[src/rtl/ref_tick_pkg.sv]
// ref_tick_pkg: shared FSM state type and minimum-period helper for the reference tick multiplier.
package ref_tick_pkg;

    typedef enum logic [1:0] {IDLE, ACQ, LOCKED} state_e;

    // Shortest period that still leaves room for MULT strobes and a full divide.
    function automatic int min_period(input int mult, input int period_w);
        return (mult > period_w + 2) ? mult : period_w + 2;
    endfunction

endpackage

[src/rtl/seq_divider.sv]
// seq_divider: restoring divider by a constant, W-bit dividend, start/done handshake, W+1 cycle latency.
module seq_divider #(
    parameter int W       = 8,
    parameter int DIVISOR = 6
) (
    input  logic         clk_i,
    input  logic         rst_n_i,
    input  logic         start_i,
    input  logic [W-1:0] dividend_i,
    output logic         done_o,
    output logic [W-1:0] quotient_o
);

    localparam int CW = $clog2(W + 1);
    localparam logic [W-1:0] DIV = W'(DIVISOR);

    logic [W-1:0]  rem_q, quo_q, trial;
    logic [W:0]    shifted;
    logic [CW-1:0] cnt_q;
    logic          busy_q, take;

    always_comb begin
        shifted = {rem_q, quo_q[W-1]};
        take    = shifted >= {1'b0, DIV};
        trial   = shifted[W-1:0] - DIV;
    end

    // quotient_o only changes on completion so it stays usable while the next divide runs.
    always_ff @(posedge clk_i or negedge rst_n_i) begin
        if (!rst_n_i) begin
            rem_q      <= '0;
            quo_q      <= '0;
            cnt_q      <= '0;
            busy_q     <= 1'b0;
            done_o     <= 1'b0;
            quotient_o <= '0;
        end else if (start_i) begin
            rem_q  <= '0;
            quo_q  <= dividend_i;
            cnt_q  <= CW'(W);
            busy_q <= 1'b1;
            done_o <= 1'b0;
        end else if (busy_q && cnt_q != '0) begin
            rem_q  <= take ? trial : shifted[W-1:0];
            quo_q  <= {quo_q[W-2:0], take};
            cnt_q  <= cnt_q - 1'b1;
            done_o <= 1'b0;
        end else if (busy_q) begin
            quotient_o <= quo_q;
            busy_q     <= 1'b0;
            done_o     <= 1'b1;
        end else begin
            done_o <= 1'b0;
        end
    end

endmodule

[src/rtl/ref_tick_multiplier.sv]
// ref_tick_multiplier: measures a slow reference period and emits MULT evenly spaced,
// phase-aligned single-cycle strobes per reference period once the period is stable.
module ref_tick_multiplier
    import ref_tick_pkg::*;
#(
    parameter int MULT       = 6,
    parameter int PERIOD_W   = 8,
    parameter int LOCK_COUNT = 2
) (
    input  logic                i_clk,
    input  logic                i_rst_n,
    input  logic                i_ref,
    output logic                o_tick,
    output logic                o_locked,
    output logic [PERIOD_W-1:0] o_period,
    output logic                o_err
);

    localparam int MW = $clog2(LOCK_COUNT + 1);
    localparam int CW = $clog2(MULT);
    localparam logic [PERIOD_W-1:0] MIN_P  = PERIOD_W'(min_period(MULT, PERIOD_W));
    localparam logic [PERIOD_W-1:0] SAT    = '1;
    localparam logic [MW-1:0]       LOCK_N = MW'(LOCK_COUNT);
    localparam logic [CW-1:0]       LAST   = CW'(MULT - 1);

    state_e              state_q, state_d;
    logic                ref_q, step_ok_q, rise, sat, valid, consistent, timeout, gen;
    logic                div_start, div_done, strobe;
    logic [PERIOD_W-1:0] cnt_q, step_q, gap_q, step_next, diff;
    logic [MW-1:0]       match_q, match_inc, match_new;
    logic [CW-1:0]       left_q;

    always_comb begin
        rise       = i_ref & ~ref_q;
        sat        = cnt_q == SAT;
        valid      = cnt_q >= MIN_P && !sat;
        diff       = (cnt_q >= o_period) ? cnt_q - o_period : o_period - cnt_q;
        consistent = valid && diff <= PERIOD_W'(1);
        match_inc  = (match_q >= LOCK_N) ? LOCK_N : match_q + 1'b1;
        match_new  = !valid ? '0 : consistent ? match_inc : MW'(1);
        gen        = rise && ((state_q == LOCKED) ? consistent
                           : (state_q == ACQ && valid && match_new >= LOCK_N && step_ok_q));
        timeout    = sat && !rise && state_q != IDLE;
        div_start  = rise && valid && state_q != IDLE;
        state_d    = timeout ? IDLE : !rise ? state_q : (state_q == IDLE) ? ACQ : gen ? LOCKED : ACQ;
        strobe     = state_d == LOCKED && left_q != '0 && gap_q == step_q;
    end

    seq_divider #(.W(PERIOD_W), .DIVISOR(MULT)) u_div (
        .clk_i      (i_clk),
        .rst_n_i    (i_rst_n),
        .start_i    (div_start),
        .dividend_i (cnt_q),
        .done_o     (div_done),
        .quotient_o (step_next)
    );

    // step_ok_q marks that step_next holds the quotient of the period just before the current one.
    always_ff @(posedge i_clk or negedge i_rst_n) begin
        if (!i_rst_n) begin
            state_q   <= IDLE;
            ref_q     <= 1'b0;
            cnt_q     <= '0;
            match_q   <= '0;
            step_ok_q <= 1'b0;
            step_q    <= '0;
            gap_q     <= '0;
            left_q    <= '0;
            o_tick    <= 1'b0;
            o_locked  <= 1'b0;
            o_period  <= '0;
            o_err     <= 1'b0;
        end else begin
            ref_q     <= i_ref;
            cnt_q     <= rise ? PERIOD_W'(1) : sat ? cnt_q : cnt_q + 1'b1;
            state_q   <= state_d;
            o_locked  <= state_d == LOCKED;
            o_err     <= timeout || (rise && state_q != IDLE && !valid);
            step_ok_q <= (rise || timeout) ? 1'b0 : div_done ? 1'b1 : step_ok_q;
            if (rise && state_q != IDLE) begin
                o_period <= cnt_q;
                match_q  <= match_new;
            end else if (rise) begin
                match_q <= '0;
            end
            if (gen) begin
                step_q <= step_next;
                gap_q  <= PERIOD_W'(1);
                left_q <= LAST;
                o_tick <= 1'b1;
            end else if (strobe) begin
                gap_q  <= PERIOD_W'(1);
                left_q <= left_q - 1'b1;
                o_tick <= 1'b1;
            end else begin
                gap_q  <= gap_q + 1'b1;
                left_q <= (state_d == LOCKED) ? left_q : '0;
                o_tick <= 1'b0;
            end
        end
    end

endmodule

[config.mk]
export PLATFORM = asap7
export DESIGN_NAME = ref_tick_multiplier
export DESIGN_NICKNAME = d
export VERILOG_FILES = /design/src/rtl/ref_tick_pkg.sv /design/src/rtl/seq_divider.sv /design/src/rtl/ref_tick_multiplier.sv
export SDC_FILE = /design/constraint.sdc
export NUM_CORES = 1
export LEC_CHECK = 0
export ABC_AREA = 1
export BUFFER_PORTS_ARGS = -buffer_cell BUFx3_ASAP7_75t_R
export CORE_MARGIN = 2.5
export CORE_UTILIZATION = 40
export CORNER = BC
export CTS_CLUSTER_SIZE = 10
export DETAILED_ROUTE_END_ITERATION = 10
export SYNTH_ARGS = -nofsm -noshare
export SYNTH_HDL_FRONTEND = slang
export SYNTH_SLANG_ARGS = --single-unit
[constraint.sdc]
# times in ps, capacitances in fF
create_clock -name i_clk -period 415 [get_ports i_clk]
set_input_delay 20.75 -clock i_clk [delete_from_list [all_inputs] [get_ports i_clk]]
set_output_delay 20.75 -clock i_clk [all_outputs]
set_load 2 [all_outputs]
==> qor.txt, run 1 <==
Status = complete, no violations
Row count = 47
Maximum VDD drop = 3.51 mV
Cts repair resizes = 0
Core Util, Final = 46.6%
First-pass GRT wire length = 2000 µm
Syn Area/Cell = 0.138 µm²
Postcts setup bufs = 0
Fin cells = 686
Vias in the first global route = 4096
Boundary pin count = 14
Final Hold Fails = 0
Critical Path End = gap_q[0]
Area grow syn2layout = 12.6%
R2r startpoint = cnt_q[1]
Internal power = 732 µW
Vias = 4368
Final GP Congestion = 0.546
Clock root cell = BUFx4
Critical path capture point type = flop
Reg2reg end = gap_q[0]
Ranking of synthesized cells by area = DFFASRHQNx1, NOR2x1, OAI21x1, AO21x1, NAND2x1
Largest net degree at the start of global routing = 75
NetSw = 559 µW
Drt wl/cell = 1.75 µm
Detailed Place HPWL = 914 µm
Core Area = 165 µm²
Initial core utilization = 41.4%
Setup TNS = 0 ps
Skew-Pair Late Insertion Delay = 48 ps
Proportion of layout cells with a drive suffix above 1 = 19.4%
Worst Reg-to-Reg Cells = 14
Grt ovf = 0
Worst min path class = in -> reg
Placed inst area = 74.7 µm²
Max_cap viols = 0
Worst path most repeated cell = OAI21x1
Sw Share = 43.3%
Seq. cell area = 28.1 µm²
Synth warn = 1
Sequential power share = 30.1%
CTS Buf Count = 9
Critical path arrival = 426 ps
Ant diodes = 0
Lkg Pwr = 39.3 nW
CP max FO = 11
Synthesized flop and latch total = 74
Setup repair after global routing missed its margin = false
H-Tree Level Count = 3
Worst-path clk slew = 20 ps
DRT iter0 DRCs = 88
Worst-Margin Slew = 200 ps
DRC viols = 0
Post-Synthesis Cells = 494
Dpl ws = 28.1 ps
Area of the multi-input gates = 35.2 µm²
Layout Nets = 590
Ys flop type = DFFASRHQNx1
Pwr Density = 16800 mW/mm²
Inst Count DP = 666
Clock power frac = 16.3%
Asr flop ratio synth = 100%
Max-slew violation count = 0
Clock sinks = 74
Dominant cell type by area after synthesis = DFFASRHQNx1
Filler cells = 850
Critical path, cell by cell = INVx1 > NOR2x1 > AOI21x1 > AOI21x1 > OAI21x1 > OAI21x1 > NAND2x1 > NAND2x1 > NOR2x2 > NAND3x1 > OAI21x1 > AOI22x1 > OAI21x1 > OR2x6
Min Clock Period, post-route = 391 ps
All-Layer GR Usage = 4.65%
Final worst slack = 23.7 ps
Fin area = 76.9 µm²
Sequential-to-total area share from yosys stat = 41.1%
Required time of the critical path = 449 ps
Iteration count of the initial detailed-routing pass = 4
Setup crit start kind = flop
Final WL = 1200 µm
Clock buffer depth = 2
Relative slew slack = 37.4%
Flop-to-flop setup slack = 24 ps
DR vias/cell = 6.37
Final critical-path share of the clock period = 94.3%
Largest stage delay, worst path = 59 ps
CP Class = reg -> reg
CTS tree = built
Port bufs = 13
Cell variety after synth = 36
Max Freq = 2560 MHz
Die width = 18.1 µm
Mapped cell area = 68.3 µm²
Share of the synthesized area in the top cell type = 41.1%
Crit-path slowest cell = DFFASRHQNx1
Worst Setup SP = cnt_q[1]
Combinational cell fraction of total power = 53.6%
Routed Antenna Nets = 0
Worst Clk Skew = 3.57 ps
Die Area = 326 µm²
Final Setup Violations = 0
Die H = 18.1 µm
-- power by group through the flow --
stage | Sequential [mW] | Combinational (mW) | Clock [mW]
3_5_place_dp | 0.395 | 0.693 | 0
4_1_cts | 0.389 | 0.695 | 0.214
2_1_floorplan | 0.381 | 0.640 | 0
5_1_grt | 0.394 | 0.727 | 0.223
3_3_place_gp | 0.394 | 0.688 | 0
6_report | 0.388 | 0.693 | 0.211
-- cell families (layout without fill, tap and decap cells) --
group,count (synthesis),after routing,synth area share (%)
xor+xnor,31,31,7.32
compound gates,137,137,22.1
simple gates,154,154,22.2
other cells,1,74,0.0640
flops,74,74,41.1
buf+inv,97,122,7.28
-- layout make-up --
type,count,area share [%]
well taps,94,3.56
flip-flops and latches,74,36.5
multi-input cells,322,45.8
inverters,84,4.96
clock inverters,4,0.474
clock buffers,12,2.10
tie cells,74,4.21
repair buffers,22,2.43
-- per-stage QoR --
stage	total power, mW	hold slack (ps)
floorplan	1.02	3.85
global placement	1.08	21.8
detailed placement	1.09	21.8
CTS	1.30	3.24
global route	1.34	2.76
finish	1.29	4.97
-- sequential cells by signal, summed over array words and instances (netlist names) --
name,flops
state_q,2
o_period,8
gap_q,8
cnt_q,8
step_q,8
left_q,3
u_div.quo_q,8
o_tick,1
u_div.busy_q,1
u_div.quotient_o,8
u_div.done_o,1
o_err,1
match_q,2
u_div.cnt_q,4
o_locked,1
ref_q,1
step_ok_q,1
u_div.rem_q,8
-- Yosys cell counts, drive strengths merged, types with 5 or more instances --
cell type,count
AND2,20
AND3,10
AO21,41
AO32,11
AOI21,28
BUF,13
DFFASRHQN,74
INV,84
NAND2,47
NAND3,5
NOR2,57
NOR3,8
OA21,6
OAI21,37
XNOR2,13
XOR2,18
-- critical path: cells and delay by family, from the launching register on --
kind	cells	cell delay, ps
DFF	1	59
AOI/OAI and AO/OA	7	182
buffers and inverters	1	29
and+or+nand+nor	6	101
-- cell usage in the layout (no fill, tap or decap), types with 4 or more instances in the layout --
master        n
XNOR2x2      11
BUFx3        18
NAND3x1       5
AO22x1        4
INVx2        10
XOR2x2       18
AND2x2       19
AOI21x1      28
INVx1        74
TIEHIx1      74
DFFASRHQNx1  74
AND3x1       10
NAND2x1      41
BUFx4         9
OAI21x1      37
BUFx2         4
NOR2x1       55
OA21x2        6
NOR3x1        8
NAND2x2       6
AO21x1       41
AO32x1       11
-- per-layer routing --
| layer | wire length (µm) | global-route usage (%) | vias to the layer above | share of wire [%] |
|---|---|---|---|---|
| M6 | 0 | 0 | 0 | 0 |
| M4 | 72 | 1.37 | 17 | 6.0 |
| M2 | 498 | 10.7 | 2483 | 42 |
| M7 | 0 | 0 | - | 0 |
| M5 | 17 | 1.04 | 0 | 1.4 |
| M1 | - | - | 1705 | - |
| M3 | 609 | 9.40 | 163 | 51 |
-- what timing repair did --
item | CTS | global route
hold endpoints to repair | 1 | 9
endpoints found under the setup margin | 0 | 0
hold buffers | 3 | 1
-- how the worst min path moves through the flow --
stage / from / end / slack (ps) / depth (start not counted)
CTS: i_ref / ref_q / 3 / 4
floorplan: i_rst_n / cnt_q[0] / 4 / 0
global route: i_ref / ref_q / 3 / 4
finish: i_ref / ref_q / 5 / 4
global placement: i_ref / ref_q / 22 / 1
detailed placement: i_ref / ref_q / 22 / 1
Power figures use the tool's default switching activity.
==> run 2: changes to the inputs <==
Settings changed: CORE_MARGIN 2.5 to default, CORE_UTILIZATION 40 to 49, PLACE_DENSITY from default to 0.67.
==> run 2 against run 1 <==
Total power shrank 1.7%. Combinational power is essentially flat. Sequential share of layout area grew 0.24 points. Critical path depth is the same. Count of clock-buffer cells in the layout is the same. Fmax grew 1.6%. Routed wire length shrank 2.8%. Die area shrank 42%. Final cell count shrank 1.3%. Design area shrank 0.64%. Register-to-register slack gained 6 ps. Largest power group unchanged. Highest routed layer unchanged.
==> qor.txt, run 2 (synthesis gave the netlist of run 1 again) <==
Lkg Pwr = 39.1 nW
Dpl ws = 30.5 ps
Vias = 4394
Boundary pin count = 14
Placed inst area = 74.4 µm²
Clock buffer depth = 2
All-Layer GR Usage = 7.76%
DRT iter0 DRCs = 79
CTS Buf Count = 9
Row count = 43
Worst-Margin Slew = 217 ps
Port bufs = 13
Core Util, Final = 55.9%
Pwr Density = 16600 mW/mm²
Total power = 1.27 mW
Worst-path clk slew = 18 ps
Final worst slack = 29.9 ps
CTS tree = built
CP max FO = 11
Die Area = 191 µm²
H-Tree Level Count = 3
Skew-Pair Late Insertion Delay = 47 ps
Vias in the first global route = 4083
Status = complete, no violations
Final WL = 1170 µm
Die width = 13.8 µm
Reg2reg end = gap_q[2]
Drt wl/cell = 1.72 µm
Inst Count DP = 658
CP Class = reg -> reg
Setup repair after global routing missed its margin = false
Worst min path class = in -> async
Combinational cell fraction of total power = 54.7%
Detailed Place HPWL = 879 µm
Sequential power share = 30.5%
Ant diodes = 0
Routed Antenna Nets = 0
Initial core utilization = 50.0%
First-pass GRT wire length = 1930 µm
Layout Nets = 590
R2r startpoint = o_period[5]
Final hold slack = 3.05 ps
Final Hold Fails = 0
Internal power = 717 µW
Proportion of layout cells with a drive suffix above 1 = 19.3%
Critical path arrival = 417 ps
Cts repair resizes = 0
Clock power frac = 14.9%
Required time of the critical path = 447 ps
Worst Setup SP = o_period[5]
Max_cap viols = 0
Postcts setup bufs = 0
Setup crit start kind = flop
Maximum VDD drop = 6.10 mV
Relative slew slack = 32.2%
DRC viols = 0
Grt ovf = 0
Filler cells = 733
Area grow syn2layout = 11.9%
Most frequent cells in the layout = INVx1, DFFASRHQNx1, TIEHIx1
Worst Clk Skew = 3.37 ps
Fin cells = 677
Die H = 13.8 µm
Final critical-path share of the clock period = 92.8%
Fin area = 76.4 µm²
Flop-to-flop setup slack = 30 ps
Critical path capture point type = flop
Final Setup Violations = 0
Sw Share = 43.5%
NetSw = 552 µW
Min Clock Period, post-route = 385 ps
Core Area = 137 µm²
Final GP Congestion = 0.548
DR vias/cell = 6.49
Clock sinks = 74
Largest net degree at the start of global routing = 75
Max-slew violation count = 0
Worst Reg-to-Reg Cells = 14
Clock root cell = BUFx4
Iteration count of the initial detailed-routing pass = 3
Max Freq = 2600 MHz
Critical Path End = gap_q[2]
Setup TNS = 0 ps
## run 2: layout make-up
type / instances / area [µm²] / area share [%]
clock buffers: 12 / 1.46 / 1.91
clock inverters: 3 / 0.262 / 0.343
inverters: 84 / 3.82 / 5.00
multi-input cells: 322 / 35.2 / 46.1
flip-flops and latches: 74 / 28.1 / 36.7
well taps: 86 / 2.51 / 3.28
tie cells: 74 / 3.24 / 4.23
repair buffers: 22 / 1.87 / 2.44
## run 2: how the worst min path moves through the flow
stage | startpoint | endpoint | slack [ps] | cells after the start
floorplan | i_rst_n | cnt_q[0] | 4 | 0
global placement | i_ref | ref_q | 22 | 1
detailed placement | i_ref | ref_q | 22 | 1
CTS | i_ref | ref_q | 5 | 4
global route | i_ref | ref_q | 5 | 4
finish | i_rst_n | u_div.rem_q[1] | 3 | 2
## run 2: routing by layer
layer | track usage, % | share of wire [%] | vias to the layer above | wire length, µm
M3 | 15.4 | 50 | 197 | 585
M1 | - | - | 1704 | -
M5 | 2.00 | 1.5 | 0 | 18
M4 | 1.79 | 6.5 | 20 | 76
M7 | 0 | 0 | - | 0
M6 | 0 | 0 | 0 | 0
M2 | 18.8 | 42 | 2473 | 484
## run 2: power by group through the flow
stage               Combinational (mW)  Clock [mW]  Sequential, mW
detailed placement               0.693           0           0.393
finish                           0.694       0.189           0.387
global route                     0.727       0.199           0.391
CTS                              0.695       0.193           0.387
floorplan                        0.640           0           0.381
global placement                 0.687           0           0.392
## run 2: worst max-delay path, stage by stage (launching register included)
cell and delay (ps):
DFFASRHQNx1 61, XNOR2x1 34, NAND2x2 27, NOR2x2 15, INVx2 8, OAI21x1 26
NAND2x1 22, OAI21x1 12, OAI21x1 10, NOR2x2 13, NAND3x1 17, OAI21x1 28
NAND2x2 26, OAI21x1 44, NOR3x1 17
## run 2: repair_timing
action                     in CTS  in global routing
hold buffers                    3                  1
setup endpoints to repair       0                  0
hold endpoints to repair        1                  1
==> run 3: changes to the inputs <==
Settings changed: CORE_UTILIZATION 49 to 55, PLACE_DENSITY 0.67 to 0.74.
==> run 3 against run 2 <==
The run now ends with negative hold slack unresolved. First-iteration DRC count is 16% lower. Final cell count is 0.89% lower. Worst setup slack worse by 2.0 ps. Clock power is 5% lower. Register-to-register slack worse by 2 ps. Combinational power is 0.6% higher. Sequential share of layout area is 0.098 points higher. Design area is 0.27% lower. Flip-flop and latch count stayed put. Count of clock-buffer cells in the layout is 1 lower. Critical endpoint is now gap_q[0]. Largest cell class unchanged. Largest power group unchanged. Highest routed layer unchanged.
==> qor.txt, run 3 (synthesis gave the netlist of run 1 again) <==
Lkg Pwr = 39.1 nW
Required time of the critical path = 459 ps
Die Area = 173 µm²
Final hold slack = -4.34 ps
Routed Antenna Nets = 0
Worst min path class = in -> async
DRC viols = 0
Grt ovf = 0
Postcts setup bufs = 0
H-Tree Level Count = 3
Dpl ws = 31.1 ps
M4 WL = 81 µm
Failing checks = negative hold slack
Critical path capture point type = flop
Port bufs = 13
Ant diodes = 0
Fin area = 76.2 µm²
Proportion of layout cells with a drive suffix above 1 = 19.3%
Setup crit start kind = flop
Worst-path clk slew = 18 ps
Core Util, Final = 63.8%
Worst Setup SP = o_period[5]
Crit-path slowest cell = DFFASRHQNx1
Clock root cell = BUFx4
Die width = 13.1 µm
Final worst slack = 27.9 ps
CTS Buf Count = 9
Relative slew slack = 24.4%
Row count = 40
Maximum VDD drop = 8.80 mV
Core Area = 120 µm²
CP max FO = 11
Critical path's top delay family = simple AND/OR/NAND/NOR gates
Final critical-path share of the clock period = 93.3%
Pwr Density = 16600 mW/mm²
Setup repair after global routing missed its margin = false
Final Setup Violations = 0
Die H = 13.1 µm
DR vias/cell = 6.62
Buf+Inv Stages, Crit Path = 1
Status = complete, but fails checks
Worst path most repeated cell = OAI21x1
Max_cap viols = 0
Drt wl/cell = 1.74 µm
Worst-Margin Slew = 242 ps
Setup TNS = 0 ps
Fin cells = 671
Most frequent cells in the layout = INVx1, DFFASRHQNx1, TIEHIx1
CTS tree = built
All-Layer GR Usage = 8.57%
Vias = 4439
Largest stage delay, worst path = 62 ps
DRT iter0 DRCs = 66
Placed inst area = 74.3 µm²
Skew-Pair Late Insertion Delay = 47 ps
Critical path, cell by cell = XNOR2x1 > NAND2x2 > NOR2x2 > INVx2 > OAI21x1 > NAND2x1 > OAI21x1 > OAI21x1 > NOR2x2 > NAND3x1 > OAI21x1 > NAND2x2 > OAI21x1 > OR2x6
Max-slew violation count = 0
Critical path arrival = 431 ps
Clock buffer depth = 2
Max Freq = 2580 MHz
Vias in the first global route = 4186
Detailed Place HPWL = 867 µm
Initial core utilization = 57.1%
Iteration count of the initial detailed-routing pass = 4
First-pass GRT wire length = 1980 µm
Layout Nets = 591
Min Clock Period, post-route = 387 ps
Clock sinks = 74
Worst Clk Skew = 3.23 ps
Area grow syn2layout = 11.6%
Filler cells = 660
M3 routed WL = 609 µm
M2 WL = 456 µm
Final Hold Fails = 2
R2r startpoint = o_period[5]
Final GP Congestion = 0.546
Largest net degree at the start of global routing = 75
Final WL = 1170 µm
Cts repair resizes = 0
Boundary pin count = 14
Inst Count DP = 653
CP Class = reg -> reg
==> run 3: cell count changes in the layout (fill, tap and decap cells not counted) <==
cell    delta
INVx4      +1
BUFx2      -1
BUFx3      +1
BUFx12     -1
INVx3      -1
BUFx8      +1
==> run 3: where the power goes <==
part	switching [mW]	total (mW)	internal (mW)	leakage [nW]
logic	0.393	0.698	0.305	29.5
clock network	0.0969	0.180	0.0836	1.28
registers	0.0642	0.387	0.323	8.26
==> run 3: area by class of cell <==
cell class	instances	area, µm²	area share [%]
well taps	80	2.33	3.06
tie cells	74	3.24	4.25
flip-flops and latches	74	28.1	36.8
clock inverters	3	0.277	0.363
inverters	84	3.82	5.01
clock buffers	11	1.33	1.74
repair buffers	23	1.95	2.56
multi-input cells	322	35.2	46.2
==> run 3: path summary, 6_finish.rpt <==
check                           depth (start not counted)  slack [ps]        endpoint
worst min register to register                          1          35       step_ok_q
max in group asynchronous                               2         350     o_period[6]
min in group i_clk                                      4           8           ref_q
worst min-delay path                                    2          -4  u_div.rem_q[1]
worst max register to register                         14          28        gap_q[0]
worst max-delay path                                   14          28        gap_q[0]
==> run 3: what timing repair did <==
action                     in CTS  in global routing
hold endpoints to repair        1                  8
setup endpoints to repair       0                  0
hold buffers                    3                  1
==> run 3: per-layer routing <==
layer  global-route usage, %  part of all wire [%]  vias up
M7                         0                     0        -
M6                         0                     0        0
M5                      2.12                   1.5        0
M4                      2.10                   6.9       20
M3                      17.4                    52      201
M2                      20.3                    39     2512
M1                         -                     -     1706
==> run 3: per-stage QoR <==
step,power (mW),hold slack (ps)
2_1_floorplan,1.02,3.85
3_5_place_dp,1.09,21.8
5_1_grt,1.31,0.0793
3_3_place_gp,1.08,21.6
4_1_cts,1.27,5.09
6_report,1.27,-4.34
